## src/rtl/alu_unit_pkg.sv

```systemverilog
// Shared opcode encoding, multiplier FSM states and helpers for the alu_unit execution slice.
package alu_unit_pkg;

  localparam int OPT_W = 6;

  typedef enum logic [OPT_W-1:0] {
    OPT_NONE,
    OPT_ADD, OPT_SUB, OPT_SLL, OPT_SLT, OPT_SLTU, OPT_XOR, OPT_SRL, OPT_SRA, OPT_OR, OPT_AND,
    OPT_ADDI, OPT_SLTI, OPT_SLTIU, OPT_XORI, OPT_ORI, OPT_ANDI, OPT_SLLI, OPT_SRLI, OPT_SRAI,
    OPT_LUI, OPT_AUIPC, OPT_JAL, OPT_JALR,
    OPT_BEQ, OPT_BNE, OPT_BLT, OPT_BGE, OPT_BLTU, OPT_BGEU,
    OPT_LB, OPT_LH, OPT_LW, OPT_LBU, OPT_LHU, OPT_SB, OPT_SH, OPT_SW,
    OPT_MUL, OPT_MULH, OPT_MULHSU, OPT_MULHU
  } inst_opt_e;

  typedef enum logic [1:0] {MUL_IDLE, MUL_RUN, MUL_DONE} mul_state_e;

  function automatic logic isMulOpt(inst_opt_e opt);
    return opt inside {OPT_MUL, OPT_MULH, OPT_MULHSU, OPT_MULHU};
  endfunction

  function automatic logic isImmOpt(inst_opt_e opt);
    return opt inside {OPT_ADDI, OPT_SLTI, OPT_SLTIU, OPT_XORI, OPT_ORI, OPT_ANDI,
                       OPT_SLLI, OPT_SRLI, OPT_SRAI};
  endfunction

endpackage

```

## src/rtl/alu_mul_iter.sv

```systemverilog
// Iterative 32x32 shift-add multiplier (IDLE/RUN/DONE); only built when ALU_MUL_EN is defined.
`ifdef ALU_MUL_EN
module alu_mul_iter
  import alu_unit_pkg::*;
(
  input  logic        clk,
  input  logic        rst_n,
  input  logic        rdy_i,
  input  logic        flush_i,
  input  logic        start_i,
  input  logic        aSigned_i,
  input  logic        bSigned_i,
  input  logic [31:0] a_i,
  input  logic [31:0] b_i,
  output logic        busy_o,
  output logic        done_o,
  output logic [63:0] product_o
);

  mul_state_e  state_q;
  logic [4:0]  cnt_q;
  logic [63:0] acc_q;
  logic [31:0] mcand_q;
  logic        neg_q;
  logic [31:0] aMag, bMag;
  logic [32:0] partial;

  // Multiply magnitudes unsigned and fix the sign once at the end.
  assign aMag    = (aSigned_i && a_i[31]) ? -a_i : a_i;
  assign bMag    = (bSigned_i && b_i[31]) ? -b_i : b_i;
  assign partial = {1'b0, acc_q[63:32]} + (acc_q[0] ? {1'b0, mcand_q} : 33'd0);

  always_ff @(posedge clk or negedge rst_n) begin
    if (!rst_n) begin
      state_q <= MUL_IDLE;
      cnt_q   <= '0;
      acc_q   <= '0;
      mcand_q <= '0;
      neg_q   <= 1'b0;
    end else if (flush_i) begin
      state_q <= MUL_IDLE;
    end else if (rdy_i) begin
      unique case (state_q)
        MUL_IDLE: if (start_i) begin
          state_q <= MUL_RUN;
          cnt_q   <= '0;
          acc_q   <= {32'd0, bMag};
          mcand_q <= aMag;
          neg_q   <= (aSigned_i && a_i[31]) ^ (bSigned_i && b_i[31]);
        end
        MUL_RUN: begin
          acc_q <= {partial, acc_q[31:1]};
          cnt_q <= cnt_q + 5'd1;
          if (cnt_q == 5'd31) state_q <= MUL_DONE;
        end
        MUL_DONE: state_q <= MUL_IDLE;
        default:  state_q <= MUL_IDLE;
      endcase
    end
  end

  assign busy_o    = (state_q != MUL_IDLE);
  assign done_o    = (state_q == MUL_DONE);
  assign product_o = neg_q ? -acc_q : acc_q;

endmodule
`endif

```

## src/rtl/alu_unit.sv

```systemverilog
// Integer ALU feeding the CDB ALU channel, with a small result FIFO.
// Define ALU_MUL_EN to execute MUL/MULH/MULHSU/MULHU on the iterative multiplier.
module alu_unit
  import alu_unit_pkg::*;
#(
  parameter int RES_DEPTH = 4,
  parameter int ROB_BIT   = 4
) (
  input  logic               clk,
  input  logic               rst_n,
  input  logic               rdy_i,
  input  logic               alu_rb_i,
  output logic               alu_full_o,
  input  logic               alu_ena_i,
  input  logic [OPT_W-1:0]   alu_opt_i,
  input  logic [31:0]        alu_val1_i,
  input  logic [31:0]        alu_val2_i,
  input  logic [31:0]        alu_imm_i,
  input  logic [ROB_BIT-1:0] alu_rob_idx_i,
  output logic               cdb_alu_valid_o,
  output logic [ROB_BIT-1:0] cdb_alu_src_o,
  output logic [31:0]        cdb_alu_val_o,
  output logic               cdb_alu_jump_o,
  output logic [31:0]        cdb_alu_tgt_o
);

  localparam int PTR_W = $clog2(RES_DEPTH);
  localparam logic [PTR_W:0] FULL_LVL = (PTR_W+1)'(RES_DEPTH - 2);

  typedef struct packed {
    logic [ROB_BIT-1:0] src;
    logic [31:0]        val;
    logic               jump;
    logic [31:0]        tgt;
  } res_t;

  inst_opt_e        opt;
  logic             accept, isMulOp, simpleIn, push, pop;
  logic             mulBusy, mulDone;
  logic [31:0]      opB;
  logic             taken;
  res_t             simpleRes, mulRes;
  res_t             cdb_q, cdb_d;
  logic             cdbValid_q, cdbValid_d;
  res_t             fifo_q [RES_DEPTH];
  logic [PTR_W-1:0] head_q, head_d, tail_q, tail_d;
  logic [PTR_W:0]   count_q, count_d;

  assign opt      = inst_opt_e'(alu_opt_i);
  assign accept   = alu_ena_i && rdy_i && !alu_rb_i;
  assign simpleIn = accept && !isMulOp;
  assign opB      = isImmOpt(opt) ? alu_imm_i : alu_val2_i;

  always_comb begin
    simpleRes     = '0;
    simpleRes.src = alu_rob_idx_i;
    taken         = 1'b0;
    case (opt)
      OPT_ADD, OPT_ADDI:   simpleRes.val = alu_val1_i + opB;
      OPT_SUB:             simpleRes.val = alu_val1_i - opB;
      OPT_SLL, OPT_SLLI:   simpleRes.val = alu_val1_i << opB[4:0];
      OPT_SLT, OPT_SLTI:   simpleRes.val = {31'd0, $signed(alu_val1_i) < $signed(opB)};
      OPT_SLTU, OPT_SLTIU: simpleRes.val = {31'd0, alu_val1_i < opB};
      OPT_XOR, OPT_XORI:   simpleRes.val = alu_val1_i ^ opB;
      OPT_SRL, OPT_SRLI:   simpleRes.val = alu_val1_i >> opB[4:0];
      OPT_SRA, OPT_SRAI:   simpleRes.val = $signed(alu_val1_i) >>> opB[4:0];
      OPT_OR, OPT_ORI:     simpleRes.val = alu_val1_i | opB;
      OPT_AND, OPT_ANDI:   simpleRes.val = alu_val1_i & opB;
      OPT_LUI:             simpleRes.val = alu_imm_i;
      OPT_AUIPC:           simpleRes.val = alu_val2_i + alu_imm_i;
      OPT_JAL: begin
        simpleRes.val  = alu_val2_i + 32'd4;
        simpleRes.jump = 1'b1;
        simpleRes.tgt  = alu_val2_i + alu_imm_i;
      end
      OPT_JALR: begin
        simpleRes.val  = alu_val2_i + 32'd4;
        simpleRes.jump = 1'b1;
        simpleRes.tgt  = (alu_val1_i + alu_imm_i) & ~32'd1;
      end
      OPT_BEQ, OPT_BNE, OPT_BLT, OPT_BGE, OPT_BLTU, OPT_BGEU: begin
        case (opt)
          OPT_BEQ:  taken = (alu_val1_i == alu_val2_i);
          OPT_BNE:  taken = (alu_val1_i != alu_val2_i);
          OPT_BLT:  taken = ($signed(alu_val1_i) <  $signed(alu_val2_i));
          OPT_BGE:  taken = ($signed(alu_val1_i) >= $signed(alu_val2_i));
          OPT_BLTU: taken = (alu_val1_i <  alu_val2_i);
          default:  taken = (alu_val1_i >= alu_val2_i);
        endcase
        simpleRes.val  = {31'd0, taken};
        simpleRes.jump = taken;
      end
      default: simpleRes.val = 32'd0;
    endcase
  end

`ifdef ALU_MUL_EN
  logic [ROB_BIT-1:0] mulSrc_q;
  logic               mulHigh_q;
  logic [63:0]        product;

  assign isMulOp = isMulOpt(opt);

  alu_mul_iter uMul (
    .clk       (clk),
    .rst_n     (rst_n),
    .rdy_i     (rdy_i),
    .flush_i   (alu_rb_i),
    .start_i   (accept && isMulOp),
    .aSigned_i (opt inside {OPT_MULH, OPT_MULHSU}),
    .bSigned_i (opt == OPT_MULH),
    .a_i       (alu_val1_i),
    .b_i       (alu_val2_i),
    .busy_o    (mulBusy),
    .done_o    (mulDone),
    .product_o (product)
  );

  always_ff @(posedge clk or negedge rst_n) begin
    if (!rst_n) begin
      mulSrc_q  <= '0;
      mulHigh_q <= 1'b0;
    end else if (accept && isMulOp && !mulBusy) begin
      mulSrc_q  <= alu_rob_idx_i;
      mulHigh_q <= (opt != OPT_MUL);
    end
  end

  always_comb begin
    mulRes     = '0;
    mulRes.src = mulSrc_q;
    mulRes.val = mulHigh_q ? product[63:32] : product[31:0];
  end
`else
  assign isMulOp = 1'b0;
  assign mulBusy = 1'b0;
  assign mulDone = 1'b0;
  assign mulRes  = '0;
`endif

  // CDB slot priority: multiplier completion, then FIFO head, then a bypassing new op.
  always_comb begin
    cdb_d      = cdb_q;
    cdbValid_d = 1'b0;
    head_d     = head_q;
    tail_d     = tail_q;
    count_d    = count_q;
    push       = 1'b0;
    pop        = 1'b0;
    if (mulDone) begin
      cdb_d      = mulRes;
      cdbValid_d = 1'b1;
      push       = simpleIn;
    end else if (count_q != '0) begin
      cdb_d      = fifo_q[head_q];
      cdbValid_d = 1'b1;
      pop        = 1'b1;
      push       = simpleIn;
    end else if (simpleIn) begin
      cdb_d      = simpleRes;
      cdbValid_d = 1'b1;
    end
    if (pop)  head_d = head_q + 1'b1;
    if (push) tail_d = tail_q + 1'b1;
    if (push && !pop) count_d = count_q + 1'b1;
    if (pop && !push) count_d = count_q - 1'b1;
  end

  always_ff @(posedge clk or negedge rst_n) begin
    if (!rst_n) begin
      cdb_q      <= '0;
      cdbValid_q <= 1'b0;
      head_q     <= '0;
      tail_q     <= '0;
      count_q    <= '0;
    end else if (alu_rb_i) begin
      cdbValid_q <= 1'b0;
      head_q     <= '0;
      tail_q     <= '0;
      count_q    <= '0;
    end else if (rdy_i) begin
      cdb_q      <= cdb_d;
      cdbValid_q <= cdbValid_d;
      head_q     <= head_d;
      tail_q     <= tail_d;
      count_q    <= count_d;
    end
  end

  always_ff @(posedge clk) begin
    if (rdy_i && !alu_rb_i && push) fifo_q[tail_q] <= simpleRes;
  end

  assign alu_full_o      = (count_q >= FULL_LVL) || mulBusy;
  assign cdb_alu_valid_o = cdbValid_q;
  assign cdb_alu_src_o   = cdb_q.src;
  assign cdb_alu_val_o   = cdb_q.val;
  assign cdb_alu_jump_o  = cdb_q.jump;
  assign cdb_alu_tgt_o   = cdb_q.tgt;

endmodule

```

## config.mk

```make
export PLATFORM = ihp-sg13g2
export DESIGN_NAME = alu_unit
export DESIGN_NICKNAME = d
export VERILOG_FILES = /design/src/rtl/alu_unit_pkg.sv /design/src/rtl/alu_mul_iter.sv /design/src/rtl/alu_unit.sv
export SDC_FILE = /design/constraint.sdc
export NUM_CORES = 1
export LEC_CHECK = 0
export ABC_AREA = 1
export BUFFER_PORTS_ARGS = -buffer_cell sg13g2_buf_2
export CORE_ASPECT_RATIO = 1.4
export CORE_MARGIN = 20
export CORE_UTILIZATION = 60
export DETAILED_ROUTE_END_ITERATION = 10
export PLACE_DENSITY = 0.8
export SETUP_SLACK_MARGIN = 0.4
export SYNTH_ARGS = -nofsm -noshare
export SYNTH_HDL_FRONTEND = slang
export SYNTH_SLANG_ARGS = --single-unit
```

## constraint.sdc

```tcl
create_clock -name clk -period 3.7 [get_ports clk]
set_input_delay 0 -clock clk [delete_from_list [all_inputs] [get_ports clk]]
set_output_delay 0 -clock clk [all_outputs]
set_load 0.02 [all_outputs]
```

==> reports/qor.yml, run 1 <==
status: "finished clean"
crit_top_cell: "buf_2"
syn_inst: 4526
tritoncts: "built"
nets: 5448
finalWirelength_um: 147000
cpPeakStageDelay_ns: 0.15
ant_nets: 0
hpwl_um: 117000
slew-limit-headroom_pct: 77.7
crit_slowest_cell: "o21ai_1"
detail_route.first_pass.iterations: 7
final.setup_skew_ns: 0.00808
cts_buffer_depth: 3
setup_viol: 0
antenna_cells: 0
drive_gt1_share_pct: 12.1
ys_seq_area_share_pct: 32.9
grt_first_pass_wirelength_um: 211000
drtIter0Drc: 3221
core_um2: 85900
netlist_area_um2: 52600
slew_viol_final: 0
place.gp.congestion: 0.665
place_ws_ns: 0.0216
netlist-cell-type-count: 36
path_clk_slew_ns: 0.03
wl_metal2_um: 65900
wl_metal4_um: 23000
hold_viol: 0
die_h_um: 390
grt_pass1_vias: 29700
vias: 34100
hold_class: "primary input to flop"
worstPathMaxFanout: 4
fp-row-count: 91
synth_seq_cells: 353
fin_crit_ns: 3.69
final_common_cell: "nand2_1"
fmax_mhz: 271
syn_avg_cell_area_um2: 11.6
worst_slack_ns: 0.0135
crit_path_end_kind: "flop"
grt_overflow_total: 0
r2r_slack_ns: 1.47
power.density_nw_per_um2: 230
rsz0062_at_grt: "true"
antenna_found_initial: 0
h-tree-depth: 3
drv_cap: 0
grt_max_degree: 9
cp.arrival_ns: 3.84
worst_setup_path_start_kind: "primary input"
metal3WireLength_um: 56900
required_ns: 3.86
grt_usage_pct: 15.9
worstSkewPairLatency_ns: 0.28
portBuffers: 181
root_buffer: "buf_16"
tightest_slew_ns: 0.559
vias_per_cell: 6.39
fanout_violations: 0
synthToLayoutAreaGrowth_pct: 16.9
num_tap_cells: 0
start_util_pct: 61.2
cts_buffers: 54
p_leak_uw: 1.83
period_share_pct: 99.6
hold_ws_ns: 0.126
die_w_um: 290
die_area_um2: 113000
wl_per_cell_um: 27.4
yosysWarnings: 1
route.detailed.drc: 0
critical_path_class: "primary input to flop"
top_layer: "Metal5"
cts.sinks: 353
final_cell_mix: "857 x nand2_1, 607 x inv_1, 596 x o21ai_1"
vdd_ir_drop_max_mv: 9.73
ios: 182
-- repair_timing --
item / in CTS / in global routing
pin swaps: 7 / 100
hold buffers: 8 / 0
hold endpoints to repair: 28 / 0
gates resized for setup: 2 / 252
setup buffers: 95 / 175
setup endpoints to repair: 26 / 97
-- cells by family after synthesis --
logic type,Yosys count,share of synthesized area [%]
AO/OA/AOI/OAI,1179,21.3
flip-flops,353,32.9
XOR/XNOR,39,1.08
AND/OR/NAND/NOR,1857,28.1
other,1,0.0138
buffers and inverters,1014,13.7
multiplexers,83,2.86
-- synthesized netlist by cell type (all sizes together) --
cell	n	share of area [%]
nand3	159	2.7
o21ai	596	10
and3	6	0.14
xor2	15	0.41
nor2	429	6.1
dfrbpq	353	33
nand3b	23	0.56
a21oi	415	7.2
a21o	10	0.24
nand2	1046	15
tiehi	1	0.014
inv	654	7.0
a22oi	112	2.3
nand4	32	0.66
nand2b	49	0.87
a221oi	46	1.3
and2	14	0.24
and4	1	0.028
xnor2	24	0.66
mux2	83	2.9
nor2b	33	0.58
buf	360	6.8
nor4	19	0.41
nor3	46	0.79
-- flip-flops by register name, indices dropped and copies added (netlist names) --
signal           count
count_q              3
cdb_alu_tgt_o       32
cdb_alu_jump_o       1
cdb_alu_src_o        4
cdb_alu_val_o       32
cdb_alu_valid_o      1
head_q               2
tail_q               2
fifo_q             276
-- worst paths after layout --
kind / start / to / depth (start not counted)
worst max-delay path: alu_val1_i[1] / cdb_alu_tgt_o[6] / 52
worst min-delay path: alu_val2_i[0] / fifo_q[1][0] / 4
worst max register to register: count_q[1] / cdb_alu_src_o[0] / 14
worst min register to register: count_q[2] / count_q[2] / 2
max in group asynchronous: rst_n / cdb_alu_val_o[29] / 5
min in group asynchronous: rst_n / cdb_alu_tgt_o[17] / 2
-- area by class of cell --
type	instances	area (um2)
multi-input cells	3158	28700
fillers	4425	24400
flip-flops and latches	353	17300
repair buffers	840	7210
inverters	654	3680
clock buffers	58	2630
tie cells	276	2000
clock inverters	1	5.44
-- per-stage QoR --
step	util (%)	instance area (um2)	total power [uW]	std cells	setup TNS, ns
3_5_place_dp	64.7	55500	10500	5003	0
4_1_cts	68.7	59000	13900	5165	0
3_3_place_gp	64.7	55500	10400	5003	0
5_1_grt	71.6	61500	14700	5340	-1.09
2_1_floorplan	-	54600	9320	4801	0
6_report	71.6	61500	14100	5340	0
-- routing by layer --
metal / GRT usage, % / up-vias
Metal1: - / 16200
Metal4: 3.13 / 93
Metal3: 22.2 / 2624
Metal2: 40.5 / 15200
Metal5: 0 / -
-- worst max-delay path, delay by kind of cell --
| family | cells | cell delay (ns) |
|---|---|---|
| AND/OR/NAND/NOR | 10 | 0.76 |
| AO/OA/AOI/OAI | 3 | 0.35 |
| buffers and inverters | 38 | 2.61 |
| XOR/XNOR | 1 | 0.10 |
-- report_power, final --
group	switching (uW)	internal [uW]	total, uW
sequential	271	6570	6840
clock	1130	2280	3410
combinational	2470	1410	3880
(Power assumes the default switching activity.)
==> run 2, diff against run 1 <==
CORE_MARGIN = default   (was 20)
==> run 2 against run 1 <==
Compared with the run above:
- the run now ends with negative setup slack unresolved
- cell area fell by 0.44%
- combinational power barely moved
- sequential share of layout area rose by 0.12 points
- non-clock buffer count rose by 49
- via count rose by 0.38%
- fmax fell by 5.5%
- critical endpoint is now cdb_alu_tgt_o[7]
==> reports/qor.yml, run 2 (same netlist as run 1, synthesis figures left out) <==
status: "finished with violations"
violations: "negative setup slack"
route.detailed.drc: 0
place.gp.congestion: 0.667
required_ns: 3.85
grt_overflow_total: 0
h-tree-depth: 3
path_clk_slew_ns: 0.02
crit_slowest_cell: "nand2_1"
fmax_mhz: 256
final_common_cell: "nand2_1"
slew-limit-headroom_pct: 76.1
die_w_um: 285
hold_viol: 0
power.density_nw_per_um2: 230
worst_setup_path_start_kind: "primary input"
vias_per_cell: 6.35
cts.sinks: 353
fin_crit_ns: 3.90
final_cell_mix: "880 x nand2_1, 674 x buf_1, 608 x inv_1"
final.setup_skew_ns: 0.00768
power_uw: 14100
drive_gt1_share_pct: 9.85
placedCellCount: 5002
root_buffer: "buf_16"
synthToLayoutAreaGrowth_pct: 16.4
cts_buffer_depth: 3
die_h_um: 385
cp.arrival_ns: 4.06
grt_max_degree: 9
crit_path_end_kind: "flop"
crit_top_cell: "buf_1"
rsz0062_at_grt: "true"
ios: 182
fanout_violations: 0
period_share_pct: 105
worstPathMaxFanout: 5
vdd_ir_drop_max_mv: 7.15
start_util_pct: 60.6
hold_class: "primary input to flop"
cpPeakStageDelay_ns: 0.20
critical_path_class: "primary input to flop"
slew_viol_final: 0
finalSetupTns_ns: -1.59
wl_metal4_um: 24700
grt_first_pass_wirelength_um: 206000
tritoncts: "built"
vias: 34200
hpwl_um: 116000
finalWirelength_um: 146000
wl_metal2_um: 65600
die_area_um2: 110000
utilization_pct: 70.5
worstSkewPairLatency_ns: 0.27
antenna_found_initial: 0
p_leak_uw: 1.90
metal3WireLength_um: 55700
core_um2: 86800
wl_per_cell_um: 27.2
largest_register: "fifo_q"
largest_register_ffs: 276
nFillCells: 4513
ant_nets: 0
cts_buffers: 54
grt_usage_pct: 16.2
antenna_cells: 0
portBuffers: 181
worst_slack_ns: -0.203
fp-row-count: 92
detail_route.first_pass.iterations: 5
num_tap_cells: 0
drtIter0Drc: 3556
grt_pass1_vias: 28900
nets: 5497
tightest_slew_ns: 0.599
stdcell_count: 5389
setup_viol: 10
drv_cap: 0
==> run 2: changes by cell type in the layout (fill, tap and decap cells not counted), moves of 5 or more <==
cell,before,now
buf_1,549,674
buf_2,247,190
nand2_1,857,880
nand2_2,189,166
buf_8,23,10
nor4_1,13,18
nor4_2,6,1
==> run 2: final timing paths <==
check	startpoint	end	slack, ns	cells after the start
hold / removal	alu_val2_i[0]	fifo_q[1][0]	0.12	4
hold reg to reg	count_q[2]	count_q[2]	0.27	2
min in group asynchronous	rst_n	cdb_alu_val_o[16]	0.34	2
setup reg to reg	count_q[1]	cdb_alu_tgt_o[27]	1.29	15
setup / recovery	alu_imm_i[1]	cdb_alu_tgt_o[7]	-0.20	49
max in group asynchronous	rst_n	cdb_alu_val_o[0]	2.33	6
==> run 2: layout make-up <==
type	instances	area (um2)	share of cell area, %
clock buffer	58	2630	4.30
tie	276	2000	3.27
sequential	353	17300	28.3
clock inverter	1	5.44	0.00889
timing repair buffer	889	7150	11.7
multi-input combinational	3158	28500	46.5
inverter	654	3670	6.00
==> run 2: worst max-delay path, delay by kind of cell <==
| kind | cells | cell delay (ns) |
|---|---|---|
| buffers and inverters | 34 | 2.54 |
| AOI/OAI and AO/OA | 2 | 0.21 |
| and+or+nand+nor | 12 | 1.18 |
| xor gates and xnor gates | 1 | 0.13 |
==> run 2: routing by layer <==
metal | up-vias | track usage [%] | share of wire [%]
Metal4 | 74 | 3.67 | 17
Metal1 | 16300 | - | -
Metal3 | 2639 | 22.1 | 38
Metal5 | - | 0 | 0.33
Metal2 | 15200 | 41.1 | 45
==> run 2: what timing repair did <==
| item | in CTS | in global routing |
|---|---|---|
| setup buffers | 9 | 311 |
| hold buffers | 8 | 0 |
| pin swaps | 3 | 65 |
| resized for setup | 2 | 141 |
| setup endpoints to repair | 24 | 76 |
| hold endpoints to repair | 27 | 0 |
==> run 2: per-stage QoR <==
stage	hold WS [ns]	setup WS, ns	instance area, um2
detailed placement	0.157	-0.0143	55400
global route	0.0833	-0.435	61200
global placement	0.159	0.104	55400
finish	0.117	-0.203	61200
floorplan	0.0970	0.627	54600
CTS	0.0765	0.391	58300
==> run 2: power by group <==
part / switching (uW) / internal (uW)
combinational: 2450 / 1390
sequential: 265 / 6570
clock: 1130 / 2280
